[src/rtl/regf_pkg.sv]
// Shared constants and types for the integer register-file write-back scheduler.
package regf_pkg;
  localparam int NUM_REQ = 3;
  localparam int XLEN    = 32;
  localparam int REQ_ALU = 0;
  localparam int REQ_MEM = 1;
  localparam int REQ_EXT = 2;

  typedef struct packed {
    logic [4:0]      addr;
    logic [XLEN-1:0] data;
  } wb_req_t;
endpackage

[src/rtl/rr_arb3.sv]
// Combinational 3-way round-robin arbiter: first valid requester at or after ptr_i wins.
module rr_arb3 (
  input  logic [2:0] valid_i,
  input  logic [1:0] ptr_i,
  output logic [2:0] grant_o,
  output logic [1:0] ptr_nxt_o,
  output logic       any_o
);

  function automatic logic [1:0] wrap3(input logic [2:0] v);
    logic [2:0] t;
    t = (v >= 3'd3) ? (v - 3'd3) : v;
    return t[1:0];
  endfunction

  always_comb begin
    logic [1:0] idx;
    grant_o   = '0;
    ptr_nxt_o = ptr_i;
    any_o     = 1'b0;
    idx       = '0;
    for (int k = 0; k < 3; k++) begin
      idx = wrap3({1'b0, ptr_i} + 3'(k));
      if (!any_o && valid_i[idx]) begin
        grant_o[idx] = 1'b1;
        ptr_nxt_o    = (idx == 2'd2) ? 2'd0 : (idx + 2'd1);
        any_o        = 1'b1;
      end
    end
  end

endmodule

[src/rtl/regf_wb_sched.sv]
// Write-back scheduler: arbitrates three producers onto the registered register-file
// write port and keeps per-register pending-write busy bits for decode hazard checks.
module regf_wb_sched
  import regf_pkg::*;
(
  input  logic                          clk,
  input  logic                          rstn,
  input  logic [NUM_REQ-1:0]            req_valid,
  output logic [NUM_REQ-1:0]            req_ready,
  input  logic [NUM_REQ-1:0][4:0]       req_addr,
  input  logic [NUM_REQ-1:0][XLEN-1:0]  req_data,
  output logic                          w_enable,
  output logic [4:0]                    w_addr,
  output logic [XLEN-1:0]               w_data,
  input  logic                          issue_valid,
  input  logic [4:0]                    issue_rd,
  input  logic [4:0]                    q_rs1,
  input  logic [4:0]                    q_rs2,
  input  logic [4:0]                    q_rd,
  output logic                          busy_rs1,
  output logic                          busy_rs2,
  output logic                          busy_rd
);

  logic [NUM_REQ-1:0] valid_gated;
  logic [NUM_REQ-1:0] grant;
  logic [1:0]         ptr_nxt;
  logic               any_grant;
  wb_req_t            sel;

  logic [1:0]         rr_ptr_q,  rr_ptr_d;
  logic               w_en_q,    w_en_d;
  logic [4:0]         w_addr_q,  w_addr_d;
  logic [XLEN-1:0]    w_data_q,  w_data_d;
  logic [31:0]        busy_q,    busy_d;

  // No grants while held in reset, so producers never see a spurious accept.
  assign valid_gated = req_valid & {NUM_REQ{rstn}};

  rr_arb3 u_arb (
    .valid_i   (valid_gated),
    .ptr_i     (rr_ptr_q),
    .grant_o   (grant),
    .ptr_nxt_o (ptr_nxt),
    .any_o     (any_grant)
  );

  assign req_ready = grant;

  always_comb begin
    sel = '0;
    for (int i = 0; i < NUM_REQ; i++) begin
      if (grant[i]) begin
        sel.addr = req_addr[i];
        sel.data = req_data[i];
      end
    end
  end

  always_comb begin
    rr_ptr_d = any_grant ? ptr_nxt : rr_ptr_q;
    w_en_d   = any_grant && (sel.addr != 5'd0);
    w_addr_d = any_grant ? sel.addr : w_addr_q;
    w_data_d = any_grant ? sel.data : w_data_q;

    // Clear first so a same-edge issue to the committing register keeps it busy.
    busy_d = busy_q;
    if (w_en_q)
      busy_d[w_addr_q] = 1'b0;
    if (issue_valid && (issue_rd != 5'd0))
      busy_d[issue_rd] = 1'b1;
    busy_d[0] = 1'b0;
  end

  always_ff @(posedge clk) begin
    if (!rstn) begin
      rr_ptr_q <= '0;
      w_en_q   <= 1'b0;
      w_addr_q <= '0;
      w_data_q <= '0;
      busy_q   <= '0;
    end else begin
      rr_ptr_q <= rr_ptr_d;
      w_en_q   <= w_en_d;
      w_addr_q <= w_addr_d;
      w_data_q <= w_data_d;
      busy_q   <= busy_d;
    end
  end

  assign w_enable = w_en_q;
  assign w_addr   = w_addr_q;
  assign w_data   = w_data_q;

  assign busy_rs1 = busy_q[q_rs1];
  assign busy_rs2 = busy_q[q_rs2];
  assign busy_rd  = busy_q[q_rd];

endmodule

[config.mk]
export PLATFORM = asap7
export DESIGN_NAME = regf_wb_sched
export DESIGN_NICKNAME = d
export VERILOG_FILES = /design/src/rtl/regf_pkg.sv /design/src/rtl/rr_arb3.sv /design/src/rtl/regf_wb_sched.sv
export SDC_FILE = /design/constraint.sdc
export NUM_CORES = 1
export LEC_CHECK = 0
export ABC_AREA = 1
export ABC_CLOCK_PERIOD_IN_PS = 860
export BUFFER_PORTS_ARGS = -buffer_cell BUFx3_ASAP7_75t_R
export CAP_MARGIN = 40
export CORE_ASPECT_RATIO = 0.75
export CORE_MARGIN = 1.2
export CORE_UTILIZATION = 35
export CORNER = WC
export CTS_BUF_LIST = BUFx8_ASAP7_75t_R BUFx16f_ASAP7_75t_R
export CTS_CLUSTER_SIZE = 20
export DETAILED_ROUTE_END_ITERATION = 16
export SLEW_MARGIN = 20
export SYNTH_ARGS = -nofsm -noshare
export SYNTH_HDL_FRONTEND = slang
export SYNTH_HIERARCHICAL = 1
export SYNTH_MINIMUM_KEEP_SIZE = 0
export SYNTH_SLANG_ARGS = --single-unit
[constraint.sdc]
# times in ps, capacitances in fF
create_clock -name clk -period 860 [get_ports clk]
set_input_delay 172 -clock clk [delete_from_list [all_inputs] [get_ports clk]]
set_output_delay 172 -clock clk [all_outputs]
set_load 10 [all_outputs]
==> out/summary.txt, run 1 <==
TIMING
----------------------------------------------------------------------------------------
Portion of the clock cycle consumed by the worst path in the final layout          89.8%
Number of failing setup endpoints in the final timing report                           0
RSZ-0062 raised after global routing                                               false
Least-Margin Pin Slew                                                             234 ps
Number of failing hold endpoints at the final stage                                    0
Relative slew margins                                                              26.9%
FMAX                                                                            1300 MHz
Total negative slack for setup checks                                               0 ps
Crit path time final                                                              772 ps
PnR worst setup slack                                                            88.0 ps
Final count of pins violating max slew                                                 0
Layout Skew                                                                      4.29 ps

CLOCKING
----------------------------------------------------------------------------------------
Max clock buf depth                                                                    2
Clock latency at the later pin of the worst-skew pair                              77 ps
Number of hold buffers added after CTS                                                 0
Number of buffers created by CTS                                                       9
Clock-pin slew of the registers on the worst-case setup and hold paths             23 ps
Count of buffers added by post-CTS timing repair for setup                             0
Number of gates resized after CTS                                                      0
Clk Tree Root Cell                                                          BUFx8_ASAP7_75t_R
H-Tree Level Count                                                                     3
Clock tree sinks                                                                      71
CTS tree                                                                            done

HOLD PATH
----------------------------------------------------------------------------------------
End point of the most critical hold path                                      busy_q[19]
Cell depth of the worst min-delay path                                                 2
Hold Crit Class                                                             flop to flop
Worst Min Path Start                                                          busy_q[19]

PLACE
----------------------------------------------------------------------------------------
Dpl cells                                                                           1035
Post-DP HPWL                                                                     1.83 mm
Pre-CTS setup slack                                                              71.1 ps
Quantity of I/O buffers inserted on ports                                            180
Gp weighted congestion                                                             0.557

LAYOUT
----------------------------------------------------------------------------------------
Final #Nets                                                                         1083
Layout cell share with drive strength beyond 1                                     40.8%
N_diodes                                                                               0
Commonest non-fill, non-tap cell in the layout                              BUFx3_ASAP7_75t_R
Synth-to-Final Area Change                                                         18.3%
Highest-count cells in the layout ignoring fill and taps                    BUFx3_ASAP7_75t_R (183), OA21x2_ASAP7_75t_R (112), NAND2x1_ASAP7_75t_R (109)
Share of the core filled with cells                                                42.3%
Final standard cell count with taps included and fillers excluded                   1051

DIE
----------------------------------------------------------------------------------------
Die Ht                                                                      16.1 microns
Starting utilization of the core area                                              35.7%
Overall die width                                                           20.7 microns
Placeable core region                                                          246 sq um
Total number of placement rows                                                        50
Floorplan die area                                                             334 sq um
Ports placed on the boundary                                                         181

GLOBAL ROUTING
----------------------------------------------------------------------------------------
Aggregate global-route resource usage                                              8.44%
GR peak layer                                                                         M2
M4 capacity usage during global routing                                            5.93%
Number of global-route vias before repair                                           6809
Wire length of the first global-routing pass                                     3.61 mm
Largest net degree at the start of global routing                                     41
M2 Usage GRT                                                                       19.8%
M3 global-route usage                                                              13.2%
Total overflow reported by the global router                                           0

SYNTHESIS
----------------------------------------------------------------------------------------
Post-synthesis sequential element count                                               71
Distinct cell type count of the synthesized netlist                                   29
Number of warnings reported in the yosys synthesis log                                33
Avg Cell Area, Syn                                                           0.110 sq um
Cell count after synthesis                                                           801
Sequential share of the synthesized area                                           23.5%
Synthesized netlist net count                                                        938
Post-synthesis cell area                                                      88.1 sq um

CRITICAL PATH
----------------------------------------------------------------------------------------
Chain of cells forming the critical path                                    BUFx3 -> AND2x2 -> INVx1 -> AOI21x1 -> INVx4 -> NAND2x2 -> NOR2x2 -> AOI22x1 -> OAI21x1 -> BUFx3
Most prevalent standard cell on the critical path                           BUFx3_ASAP7_75t_R
R2R Path Start                                                               rr_ptr_q[1]
Crit path max fanout                                                                  18
Required @ worst endpoint                                                         688 ps
Slowest stage delay, CP                                                            71 ps
Worst-case reg-to-reg path depth                                                      12
Cell with the biggest individual delay on the critical path                 BUFx3_ASAP7_75t_R
Worst setup slack for register-to-register paths                                  162 ps
Crit path arrival time                                                            600 ps
Critical path class                                                         primary input to output pin
Worst path bufs/invs                                                                   4
Startpoint types                                                            primary input
Critical register-to-register path endpoint                                     w_enable
Worst Setup End Kind                                                          output pin
Kind of cell adding the most delay to the critical path                     buffers and inverters

PWR
----------------------------------------------------------------------------------------
Internal cell power                                                               172 uW
Share of power burned in the clock network                                         22.8%
Power Dens Cells                                                            2660 nW/um^2
Maximum vdd ir drop                                                             0.745 mV
Net load switching power                                                          104 uW
Static power due to leakage                                                      1380 nW
Sequential Power Share                                                             32.1%
Switching power as a share of total power                                          37.5%
Logic gate share of total power                                                    45.0%

DRT
----------------------------------------------------------------------------------------
Wire length per cell after detailed routing                                 2.21 microns
Vias per cell                                                                       6.90
Routed vias                                                                         7254
First-pass iteration count of the detailed router                                      4
DRC violation count after routing                                                      0
Antenna violation net count after detailed routing                                     0
Final Routed Wirelength                                                          2.32 mm
Number of DRC markers in iteration 0                                                 121

RUN
----------------------------------------------------------------------------------------
Count of maximum capacitance violations                                                0

OUTCOME
----------------------------------------------------------------------------------------
Result of the run                                                              completed

## sequential cells by signal, indices dropped and copies added, names as in the netlist
register and flops:
busy_q 31, w_data 32, w_enable 1, w_addr 5
rr_ptr_q 2
## stage by stage
step | power, mW | hold slack, ps | cell area (sq um)
floorplan | 0.192 | 94.5 | 88.1
global placement | 0.217 | 96.7 | 102
detailed placement | 0.217 | 97.6 | 102
CTS | 0.279 | 98.2 | 104
global route | 0.287 | 100 | 104
finish | 0.277 | 97.7 | 104
## cells in the mapped netlist
| cell | count | share of area [%] |
|---|---|---|
| BUFx6f_ASAP7_75t_R | 5 | 0.83 |
| NAND2x2_ASAP7_75t_R | 9 | 1.5 |
| OR3x1_ASAP7_75t_R | 5 | 0.50 |
| OA22x2_ASAP7_75t_R | 2 | 0.33 |
| NAND3x1_ASAP7_75t_R | 2 | 0.36 |
| OA21x2_ASAP7_75t_R | 112 | 13 |
| AND2x2_ASAP7_75t_R | 39 | 3.9 |
| AO21x1_ASAP7_75t_R | 69 | 6.9 |
| DFFHQNx1_ASAP7_75t_R | 71 | 24 |
| INVx2_ASAP7_75t_R | 8 | 0.53 |
| BUFx4f_ASAP7_75t_R | 3 | 0.40 |
| BUFx2_ASAP7_75t_R | 37 | 3.1 |
| NOR2x2_ASAP7_75t_R | 4 | 0.66 |
| BUFx3_ASAP7_75t_R | 3 | 0.30 |
| INVx8_ASAP7_75t_R | 1 | 0.17 |
| OAI21x1_ASAP7_75t_R | 37 | 4.9 |
| NOR2x1_ASAP7_75t_R | 15 | 1.5 |
| AOI21x1_ASAP7_75t_R | 93 | 12 |
| NOR3x1_ASAP7_75t_R | 3 | 0.55 |
| INVx1_ASAP7_75t_R | 98 | 4.9 |
| BUFx12f_ASAP7_75t_R | 5 | 1.5 |
| AOI22x1_ASAP7_75t_R | 5 | 0.83 |
| NAND2x1_ASAP7_75t_R | 109 | 11 |
| OR5x2_ASAP7_75t_R | 1 | 0.15 |
| AND3x1_ASAP7_75t_R | 58 | 5.8 |
| AND5x1_ASAP7_75t_R | 1 | 0.13 |
| INVx4_ASAP7_75t_R | 4 | 0.40 |
| NAND3x2_ASAP7_75t_R | 1 | 0.33 |
| INVx5_ASAP7_75t_R | 1 | 0.12 |
## cell families (layout without fill, tap and decap cells)
family / count (synthesis) / in the layout / share of synthesized area (%)
AOI/OAI and AO/OA: 318 / 318 / 38.2
and+or+nand+nor: 247 / 247 / 26.1
DFF: 71 / 71 / 23.5
buffers and inverters: 165 / 315 / 12.2
## how the worst max path moves through the flow
stage | from | cells past startpoint | endpoint | slack [ps]
6_report | rstn | 10 | req_ready[2] | 88
3_3_place_gp | rstn | 13 | w_enable | 78
5_1_grt | rr_ptr_q[1] | 9 | req_ready[2] | 67
4_1_cts | rstn | 10 | req_ready[2] | 89
2_1_floorplan | rstn | 14 | w_data[0] | 67
3_5_place_dp | rstn | 13 | w_enable | 71
## layout make-up
cell class                      instances  area, sq um
Clock inverter                          5        0.277
Tap cell                              100         2.92
Sequential cell                        71         20.7
Multi-Input combinational cell        565         56.7
Clock buffer                           11         1.92
Fill cell                            1332          142
Inverter                              112         5.39
Timing Repair Buffer                  187         16.3
## power by group through the flow
stage | Clock (mW) | Combinational (mW) | Sequential, mW
CTS | 0.0641 | 0.126 | 0.0891
global route | 0.0668 | 0.130 | 0.0893
global placement | 0 | 0.125 | 0.0916
detailed placement | 0 | 0.125 | 0.0916
finish | 0.0633 | 0.125 | 0.0890
floorplan | 0 | 0.101 | 0.0913
## worst reg2reg max path, delay by kind of cell (launching register included)
family | cells | stage delay, ps
AO/OA/AOI/OAI | 4 | 185
buffers and inverters | 2 | 211
flip-flops | 1 | 74
AND/OR/NAND/NOR | 6 | 206
## metal layers
| layer | wire length (microns) | up-vias |
|---|---|---|
| M7 | 0 | - |
| M6 | 0 | 0 |
| M5 | 137 | 0 |
| M4 | 334 | 121 |
| M3 | 897 | 411 |
| M2 | 954 | 3792 |
| M1 | - | 2930 |
Note: power is estimated with default switching activity, not from simulation.
==> inputs of run 2 (changes only) <==
--- a/config.mk
+++ b/config.mk
@@ -5,7 +5,6 @@
 export SDC_FILE = /design/constraint.sdc
 export NUM_CORES = 1
 export LEC_CHECK = 0
-export ABC_AREA = 1
 export ABC_CLOCK_PERIOD_IN_PS = 860
 export BUFFER_PORTS_ARGS = -buffer_cell BUFx3_ASAP7_75t_R
 export CAP_MARGIN = 40
==> out/summary.txt, run 2 <==
OUTCOME
----------------------------------------------------------------------------------------
Result of the run                                                              completed

LAYOUT
----------------------------------------------------------------------------------------
Largest register FFs                                                                  32   unchanged
N_diodes                                                                               0   unchanged
Synth-to-Final Area Change                                                         22.6%
Fillers                                                                             1080   -19%
Final standard cell area without fillers                                      90.8 sq um   -13%
Final #Nets                                                                          923   -15%
Highest-count cells in the layout ignoring fill and taps                    BUFx3_ASAP7_75t_R (181), INVx1_ASAP7_75t_R (87), OA211x2_ASAP7_75t_R (75)
Layout cell share with drive strength beyond 1                                     46.9%   +6.1 points
Commonest non-fill, non-tap cell in the layout                              BUFx3_ASAP7_75t_R

CRITICAL PATH
----------------------------------------------------------------------------------------
Most prevalent standard cell on the critical path                           BUFx3_ASAP7_75t_R
Required @ worst endpoint                                                         688 ps   about the same
Worst-case reg-to-reg path depth                                                       8   -4
Critical register-to-register path endpoint                                    w_data[9]
Slowest stage delay, CP                                                            99 ps   +28 ps
Critical path class                                                         primary input to output pin
Kind of cell adding the most delay to the critical path                     buffers and inverters
Worst path bufs/invs                                                                   3   -1
Chain of cells forming the critical path                                    BUFx3 -> AND2x2 -> AO21x1 -> AOI221x1 -> BUFx2 -> BUFx3
Worst Setup End Kind                                                          output pin
Count of cell instances traversed by the critical path                                 6   -4
R2R Path Start                                                               rr_ptr_q[0]
Cell with the biggest individual delay on the critical path                 BUFx2_ASAP7_75t_R
Worst setup slack for register-to-register paths                                  267 ps   +105 ps
Crit path arrival time                                                            547 ps   -53 ps
Critical Path End                                                           req_ready[1]
Startpoint types                                                            primary input
Launching instance or port of the critical path                                     rstn
Crit path max fanout                                                                  38   +20

DIE
----------------------------------------------------------------------------------------
Ports placed on the boundary                                                         181   unchanged
Total number of placement rows                                                        46   -8.0%
Placeable core region                                                          208 sq um   -16%
Starting utilization of the core area                                              35.6%   -0.11 points
Die Ht                                                                      15.0 microns   -7.1%
Floorplan die area                                                             288 sq um   -14%
Overall die width                                                           19.2 microns   -7.3%

GLOBAL ROUTING
----------------------------------------------------------------------------------------
Wire length of the first global-routing pass                                     3.09 mm   -14%
Largest net degree at the start of global routing                                     65   +59%
Aggregate global-route resource usage                                              8.41%   -0.031 points
Total overflow reported by the global router                                           0   unchanged
Number of global-route vias before repair                                           6071   -11%

PWR
----------------------------------------------------------------------------------------
Net load switching power                                                         77.5 uW   -25%
Maximum vdd ir drop                                                             0.927 mV   +24%
Overall power of the completed layout                                             237 uW   -15%
Share of power burned in the clock network                                         30.7%   +7.9 points
Static power due to leakage                                                      1210 nW   -12%
Switching power as a share of total power                                          32.7%   -4.7 points
Sequential Power Share                                                             36.7%   +4.6 points
Power Dens Cells                                                            2610 nW/um^2   -2.1%
Internal cell power                                                               158 uW   -8.1%
Logic gate share of total power                                                    32.6%   -12 points

DRT
----------------------------------------------------------------------------------------
DRC violation count after routing                                                      0   unchanged
Antenna violation net count after detailed routing                                     0   unchanged
Number of DRC markers in iteration 0                                                 167   +38%
Wire length per cell after detailed routing                                 2.31 microns   +4.6%
Final Routed Wirelength                                                          2.04 mm   -12%
Vias per cell                                                                       7.34   +6.4%
First-pass iteration count of the detailed router                                      4   unchanged
Routed vias                                                                         6485   -11%

TIMING
----------------------------------------------------------------------------------------
Total negative slack for setup checks                                               0 ps   unchanged
Crit path time final                                                              719 ps   -53.0 ps
Final count of pins violating max slew                                                 0   unchanged
Portion of the clock cycle consumed by the worst path in the final layout          83.6%   -6.2 points
Number of failing hold endpoints at the final stage                                    0   unchanged
Number of failing setup endpoints in the final timing report                           0   unchanged
Layout Skew                                                                      5.19 ps   +0.901 ps
Least-Margin Pin Slew                                                             208 ps   -25.6 ps
PnR worst setup slack                                                             141 ps   +53.0 ps
FMAX                                                                            1390 MHz   +7.4%
Relative slew margins                                                              34.9%   +8.0 points
RSZ-0062 raised after global routing                                               false

PLACE
----------------------------------------------------------------------------------------
Gp weighted congestion                                                             0.589   +5.7%
Post-DP HPWL                                                                     1.65 mm   -9.5%
Pre-CTS setup slack                                                               105 ps   +33.6 ps
Post-placement cell area                                                      87.8 sq um   -14%
Quantity of I/O buffers inserted on ports                                            180   unchanged

SYNTHESIS
----------------------------------------------------------------------------------------
Avg Cell Area, Syn                                                           0.114 sq um   +3.5%
Distinct cell type count of the synthesized netlist                                   29   unchanged
Post-synthesis sequential element count                                               71   unchanged
Portion of synthesized cell area occupied by the leading cell type                 27.9%   +4.4 points
Cell count after synthesis                                                           651   -19%
Synthesized netlist net count                                                        788   -16%
Cell taking the most area after synthesis                                   DFFHQNx1_ASAP7_75t_R
Synth cell count leaders                                                    INVx1_ASAP7_75t_R (87), OA211x2_ASAP7_75t_R (75), DFFHQNx1_ASAP7_75t_R (71)
Number of warnings reported in the yosys synthesis log                                33   unchanged
Most frequently used cell type in the post-synthesis netlist                INVx1_ASAP7_75t_R
Flip-flop cell with the highest count after synthesis                       DFFHQNx1_ASAP7_75t_R
Post-synthesis cell area                                                      74.1 sq um   -16%
Top cells by area in the synthesized netlist                                DFFHQNx1_ASAP7_75t_R (28%), OA211x2_ASAP7_75t_R (12%), AO221x1_ASAP7_75t_R (7.1%), OA21x2_ASAP7_75t_R (5.9%), NAND2x1_ASAP7_75t_R (5.3%)
Asr flop ratio synth                                                                  0%   unchanged
Sequential share of the synthesized area                                           27.9%   +4.4 points

CLOCKING
----------------------------------------------------------------------------------------
Max clock buf depth                                                                    2   unchanged
Number of hold buffers added after CTS                                                 0   unchanged
Count of buffers added by post-CTS timing repair for setup                             0   unchanged
Number of buffers created by CTS                                                       9   unchanged
Clk Tree Root Cell                                                          BUFx8_ASAP7_75t_R
H-Tree Level Count                                                                     3   unchanged
Number of gates resized after CTS                                                      0   unchanged
Clock latency at the later pin of the worst-skew pair                              78 ps   about the same
Clock tree sinks                                                                      71   unchanged
Clock-pin slew of the registers on the worst-case setup and hold paths             25 ps   +2 ps
CTS tree                                                                            done

RUN
----------------------------------------------------------------------------------------
Count of maximum capacitance violations                                                0   unchanged

HOLD PATH
----------------------------------------------------------------------------------------
Hold Crit Class                                                             flop to flop

-- run 2: cell count changes after synthesis, sizes merged, moves of 11 or more --
cell / before / now
NAND2: 118 / 45
AND3: 58 / 22
OAI21: 37 / 7
OA211: 0 / 75
OA21: 112 / 43
AO21: 69 / 43
AOI21: 93 / 25
NOR2: 19 / 42
AO221: 0 / 36
INV: 112 / 90
OR3: 5 / 16
-- run 2: cell type report --
type / instances / area, sq um / share of cell area (%)
clock buffers: 11 / 2.07 / 2.28
clock inverters: 5 / 0.962 / 1.06
inverters: 90 / 3.98 / 4.38
multi-input cells: 429 / 44.3 / 48.7
flip-flops and latches: 71 / 20.7 / 22.8
well taps: 92 / 2.68 / 2.95
repair buffers: 185 / 16.2 / 17.8
-- run 2: worst reg2reg max path, delay by kind of cell (launching register included) --
family                 cells  stage delay [ps]
AND/OR/NAND/NOR            1               40
buffers and inverters      4              262
flip-flops                 1               87
AO/OA/AOI/OAI              3              186
-- run 2: how the worst min path moves through the flow --
stage | start | end | slack [ps] | cells after the start
after detailed placement | w_data[31] | w_data[31] | 108 | 2
after global routing | w_data[31] | w_data[31] | 112 | 2
after CTS | w_data[31] | w_data[31] | 109 | 2
after floorplan | busy_q[29] | busy_q[29] | 106 | 2
final | w_data[17] | w_data[17] | 109 | 2
after global placement | w_data[17] | w_data[17] | 109 | 2
-- run 2: through the flow --
step                      instances  util [%]  hold slack [ps]
after global placement          867      42.2              109
after CTS                       883      43.7              109
after floorplan                 651         -              106
after detailed placement        867      42.2              108
after global routing            883      43.7              112
final                           883      43.7              109
-- run 2: cells by family (layout without fill, tap and decap cells) --
kind of cell    count (synthesis)  after routing  synth area share [%]
flops                          71             71                  27.9
buf+inv                       151            291                  12.3
simple gates                  188            188                  22.7
fa+ha+maj                       1              1                 0.177
compound gates                240            240                  36.9
-- run 2: power groups by stage --
stage	Combinational [mW]	Clock [mW]	Sequential [mW]
after global placement	0.0766	0	0.0895
after detailed placement	0.0771	0	0.0895
after floorplan	0.0589	0	0.0890
after CTS	0.0772	0.0738	0.0869
after global routing	0.0802	0.0761	0.0871
final	0.0771	0.0727	0.0868
-- run 2: routing by layer --
metal | vias to the layer above | GRT usage, % | routed length, microns
M7 | - | 0 | 0
M2 | 3322 | 19.5 | 816
M3 | 462 | 14.0 | 833
M4 | 138 | 4.12 | 240
M6 | 0 | 0 | 0
M1 | 2561 | - | -
M5 | 2 | 4.00 | 152
==> inputs of run 3 (changes only) <==
--- a/config.mk
+++ b/config.mk
@@ -5,7 +5,7 @@
 export SDC_FILE = /design/constraint.sdc
 export NUM_CORES = 1
 export LEC_CHECK = 0
-export ABC_CLOCK_PERIOD_IN_PS = 860
+export ABC_CLOCK_PERIOD_IN_PS = 600
 export BUFFER_PORTS_ARGS = -buffer_cell BUFx3_ASAP7_75t_R
 export CAP_MARGIN = 40
 export CORE_ASPECT_RATIO = 0.75
==> constraint.sdc (replaced) <==
# times in ps, capacitances in fF
create_clock -name clk -period 600 [get_ports clk]
set_input_delay 120 -clock clk [delete_from_list [all_inputs] [get_ports clk]]
set_output_delay 120 -clock clk [all_outputs]
set_load 10 [all_outputs]
==> out/summary.txt, run 3 (synthesis results as in run 2) <==
OUTCOME
----------------------------------------------------------------------------------------
Result of the run                                                              completed

LAYOUT
----------------------------------------------------------------------------------------
Final standard cell area without fillers                                      91.6 sq um   +0.88%
N_diodes                                                                               0   unchanged
Layout cell share with drive strength beyond 1                                     47.6%   +0.73 points
Synth-to-Final Area Change                                                         23.7%
Highest-count cells in the layout ignoring fill and taps                    BUFx3_ASAP7_75t_R (181), INVx1_ASAP7_75t_R (88), OA211x2_ASAP7_75t_R (75)
Final #Nets                                                                          934   +1.2%
Largest register FFs                                                                  32   unchanged
Fillers                                                                             1113   +3.1%
Commonest non-fill, non-tap cell in the layout                              BUFx3_ASAP7_75t_R

TIMING
----------------------------------------------------------------------------------------
FMAX                                                                            1710 MHz
Relative slew margins                                                              48.5%   +14 points
Final count of pins violating max slew                                                 0   unchanged
Crit path time final                                                              585 ps
Layout Skew                                                                      4.41 ps   -0.779 ps
Least-Margin Pin Slew                                                             165 ps   -43.4 ps
PnR worst setup slack                                                            14.9 ps   -126 ps
Number of failing hold endpoints at the final stage                                    0   unchanged
Portion of the clock cycle consumed by the worst path in the final layout          97.5%
Final Hold Slack                                                                  109 ps   +0.0450 ps
Number of failing setup endpoints in the final timing report                           0   unchanged

PLACE
----------------------------------------------------------------------------------------
Pre-CTS setup slack                                                              21.6 ps   -83.2 ps
Gp weighted congestion                                                             0.572   -2.8%
Post-DP HPWL                                                                     1.69 mm   +2.0%
Post-placement cell area                                                      88.6 sq um   +0.86%
Quantity of I/O buffers inserted on ports                                            180   unchanged

GLOBAL ROUTING
----------------------------------------------------------------------------------------
Total overflow reported by the global router                                           0   unchanged
Largest net degree at the start of global routing                                     72   +11%
Aggregate global-route resource usage                                              8.76%   +0.35 points
Number of global-route vias before repair                                           6299   +3.8%
Wire length of the first global-routing pass                                     3.18 mm   +2.7%

CRITICAL PATH
----------------------------------------------------------------------------------------
Crit path max fanout                                                                   4   -89%
Critical path class                                                         flop to output pin
Worst Setup End Kind                                                          output pin
Kind of cell adding the most delay to the critical path                     simple AND/OR/NAND/NOR gates
Cell with the biggest individual delay on the critical path                 DFFHQNx1_ASAP7_75t_R
Crit path arrival time                                                            465 ps   -82 ps
Required @ worst endpoint                                                         480 ps   -208 ps
Startpoint types                                                                    flop
Slowest stage delay, CP                                                           104 ps   +4 ps
Chain of cells forming the critical path                                    BUFx3 -> NOR2x1 -> AO21x1 -> AO32x1 -> OR5x1 -> AND4x1 -> BUFx4f
Worst path bufs/invs                                                                   2   -1

DRT
----------------------------------------------------------------------------------------
DRC violation count after routing                                                      0   unchanged
Final Routed Wirelength                                                          2.12 mm   +3.7%
Wire length per cell after detailed routing                                 2.37 microns   +2.4%
Routed vias                                                                         6663   +2.7%
M3 routed WL                                                                 935 microns   +12%
Wire length on M4                                                            208 microns   -13%
Antenna violation net count after detailed routing                                     0   unchanged
DRT M2 WL                                                                    814 microns   -0.25%
Uppermost signal routing layer after detailed routing                                 M5
First-pass iteration count of the detailed router                                      4   unchanged
Vias per cell                                                                       7.45   +1.5%
Number of DRC markers in iteration 0                                                 148   -11%

CLOCKING
----------------------------------------------------------------------------------------
Clk Tree Root Cell                                                          BUFx8_ASAP7_75t_R
Clock tree sinks                                                                      71   unchanged
H-Tree Level Count                                                                     3   unchanged
Clock-pin slew of the registers on the worst-case setup and hold paths             23 ps   -2 ps
Number of buffers created by CTS                                                       9   unchanged
Max clock buf depth                                                                    2   unchanged
CTS tree                                                                            done
Clock latency at the later pin of the worst-skew pair                              76 ps   -2 ps

DIE
----------------------------------------------------------------------------------------
Total number of placement rows                                                        46   unchanged
Overall die width                                                           19.2 microns   unchanged
Placeable core region                                                          208 sq um   unchanged
Starting utilization of the core area                                              35.6%   unchanged
Die Ht                                                                      15.0 microns   unchanged
Ports placed on the boundary                                                         181   unchanged
Floorplan die area                                                             288 sq um   unchanged

PWR
----------------------------------------------------------------------------------------
Switching power as a share of total power                                          31.9%   -0.79 points
Logic gate share of total power                                                    34.5%   +1.9 points
Overall power of the completed layout                                             326 uW   +38%
Internal cell power                                                               221 uW   +40%
Power Dens Cells                                                            3560 nW/um^2   +37%
Net load switching power                                                          104 uW   +35%
Share of power burned in the clock network                                         27.3%   -3.4 points
Maximum vdd ir drop                                                              1.09 mV   +18%
Static power due to leakage                                                      1240 nW   +2.1%
Sequential Power Share                                                             38.2%   +1.5 points

RUN
----------------------------------------------------------------------------------------
Count of maximum capacitance violations                                                0   unchanged

HOLD PATH
----------------------------------------------------------------------------------------
Hold Crit Class                                                             flop to flop

## run 3: changes by cell type in the layout (fill, tap and decap cells not counted), sizes merged
cell     before  now
BUF         196  206
INV          93   96
CKINVDC       2    0
## run 3: worst min-delay path: cells and delay by family (launching register included)
| family | cells | cell delay, ps |
|---|---|---|
| flip-flops | 1 | 78 |
| AO/OA/AOI/OAI | 1 | 36 |
| AND/OR/NAND/NOR | 1 | 17 |
## run 3: layout make-up
cell class                 instances  area, sq um  area share (%)
sequential                        71         20.7            22.6
clock buffer                      10         1.90            2.07
clock inverter                     6        0.306           0.334
timing repair buffer             196         17.6            19.2
tap                               92         2.68            2.93
inverter                          90         4.01            4.37
multi-input combinational        429         44.5            48.5
## run 3: what timing repair did
action	CTS	global route
hold buffers	0	0
endpoints found under the setup margin	1	4
pin swaps	0	1
setup buffers	2	1
gates resized for setup	1	7
## run 3: per-layer routing
metal | GRT usage (%) | vias up
M1 | - | 2583
M2 | 19.4 | 3443
M3 | 16.1 | 486
M4 | 3.63 | 151
M5 | 3.90 | 0
M6 | 0 | 0
M7 | 0 | -
## run 3: per-stage QoR
| stage | TNS [ps] | util (%) | std cells |
|---|---|---|---|
| finish | 0 | 44.1 | 894 |
| floorplan | -1547 | - | 651 |
| global route | -2.90 | 44.1 | 894 |
| detailed placement | 0 | 42.6 | 873 |
| global placement | 0 | 42.6 | 873 |
| CTS | 0 | 43.7 | 891 |
## run 3: power by group through the flow
stage	logic (mW)	clock network, mW	registers, mW
4_1_cts	0.112	0.0905	0.125
3_3_place_gp	0.111	0	0.128
6_report	0.113	0.0892	0.125
3_5_place_dp	0.112	0	0.128
2_1_floorplan	0.0864	0	0.127
5_1_grt	0.117	0.0946	0.125
## run 3: worst paths after layout
path                    start          to  slack, ps  cells after the start
hold reg to reg    w_data[12]  w_data[12]        109                      2
setup reg to reg  rr_ptr_q[1]   w_data[3]         99                      8
hold / removal     w_data[12]  w_data[12]        109                      2
setup / recovery   busy_q[20]    busy_rs2         15                      7
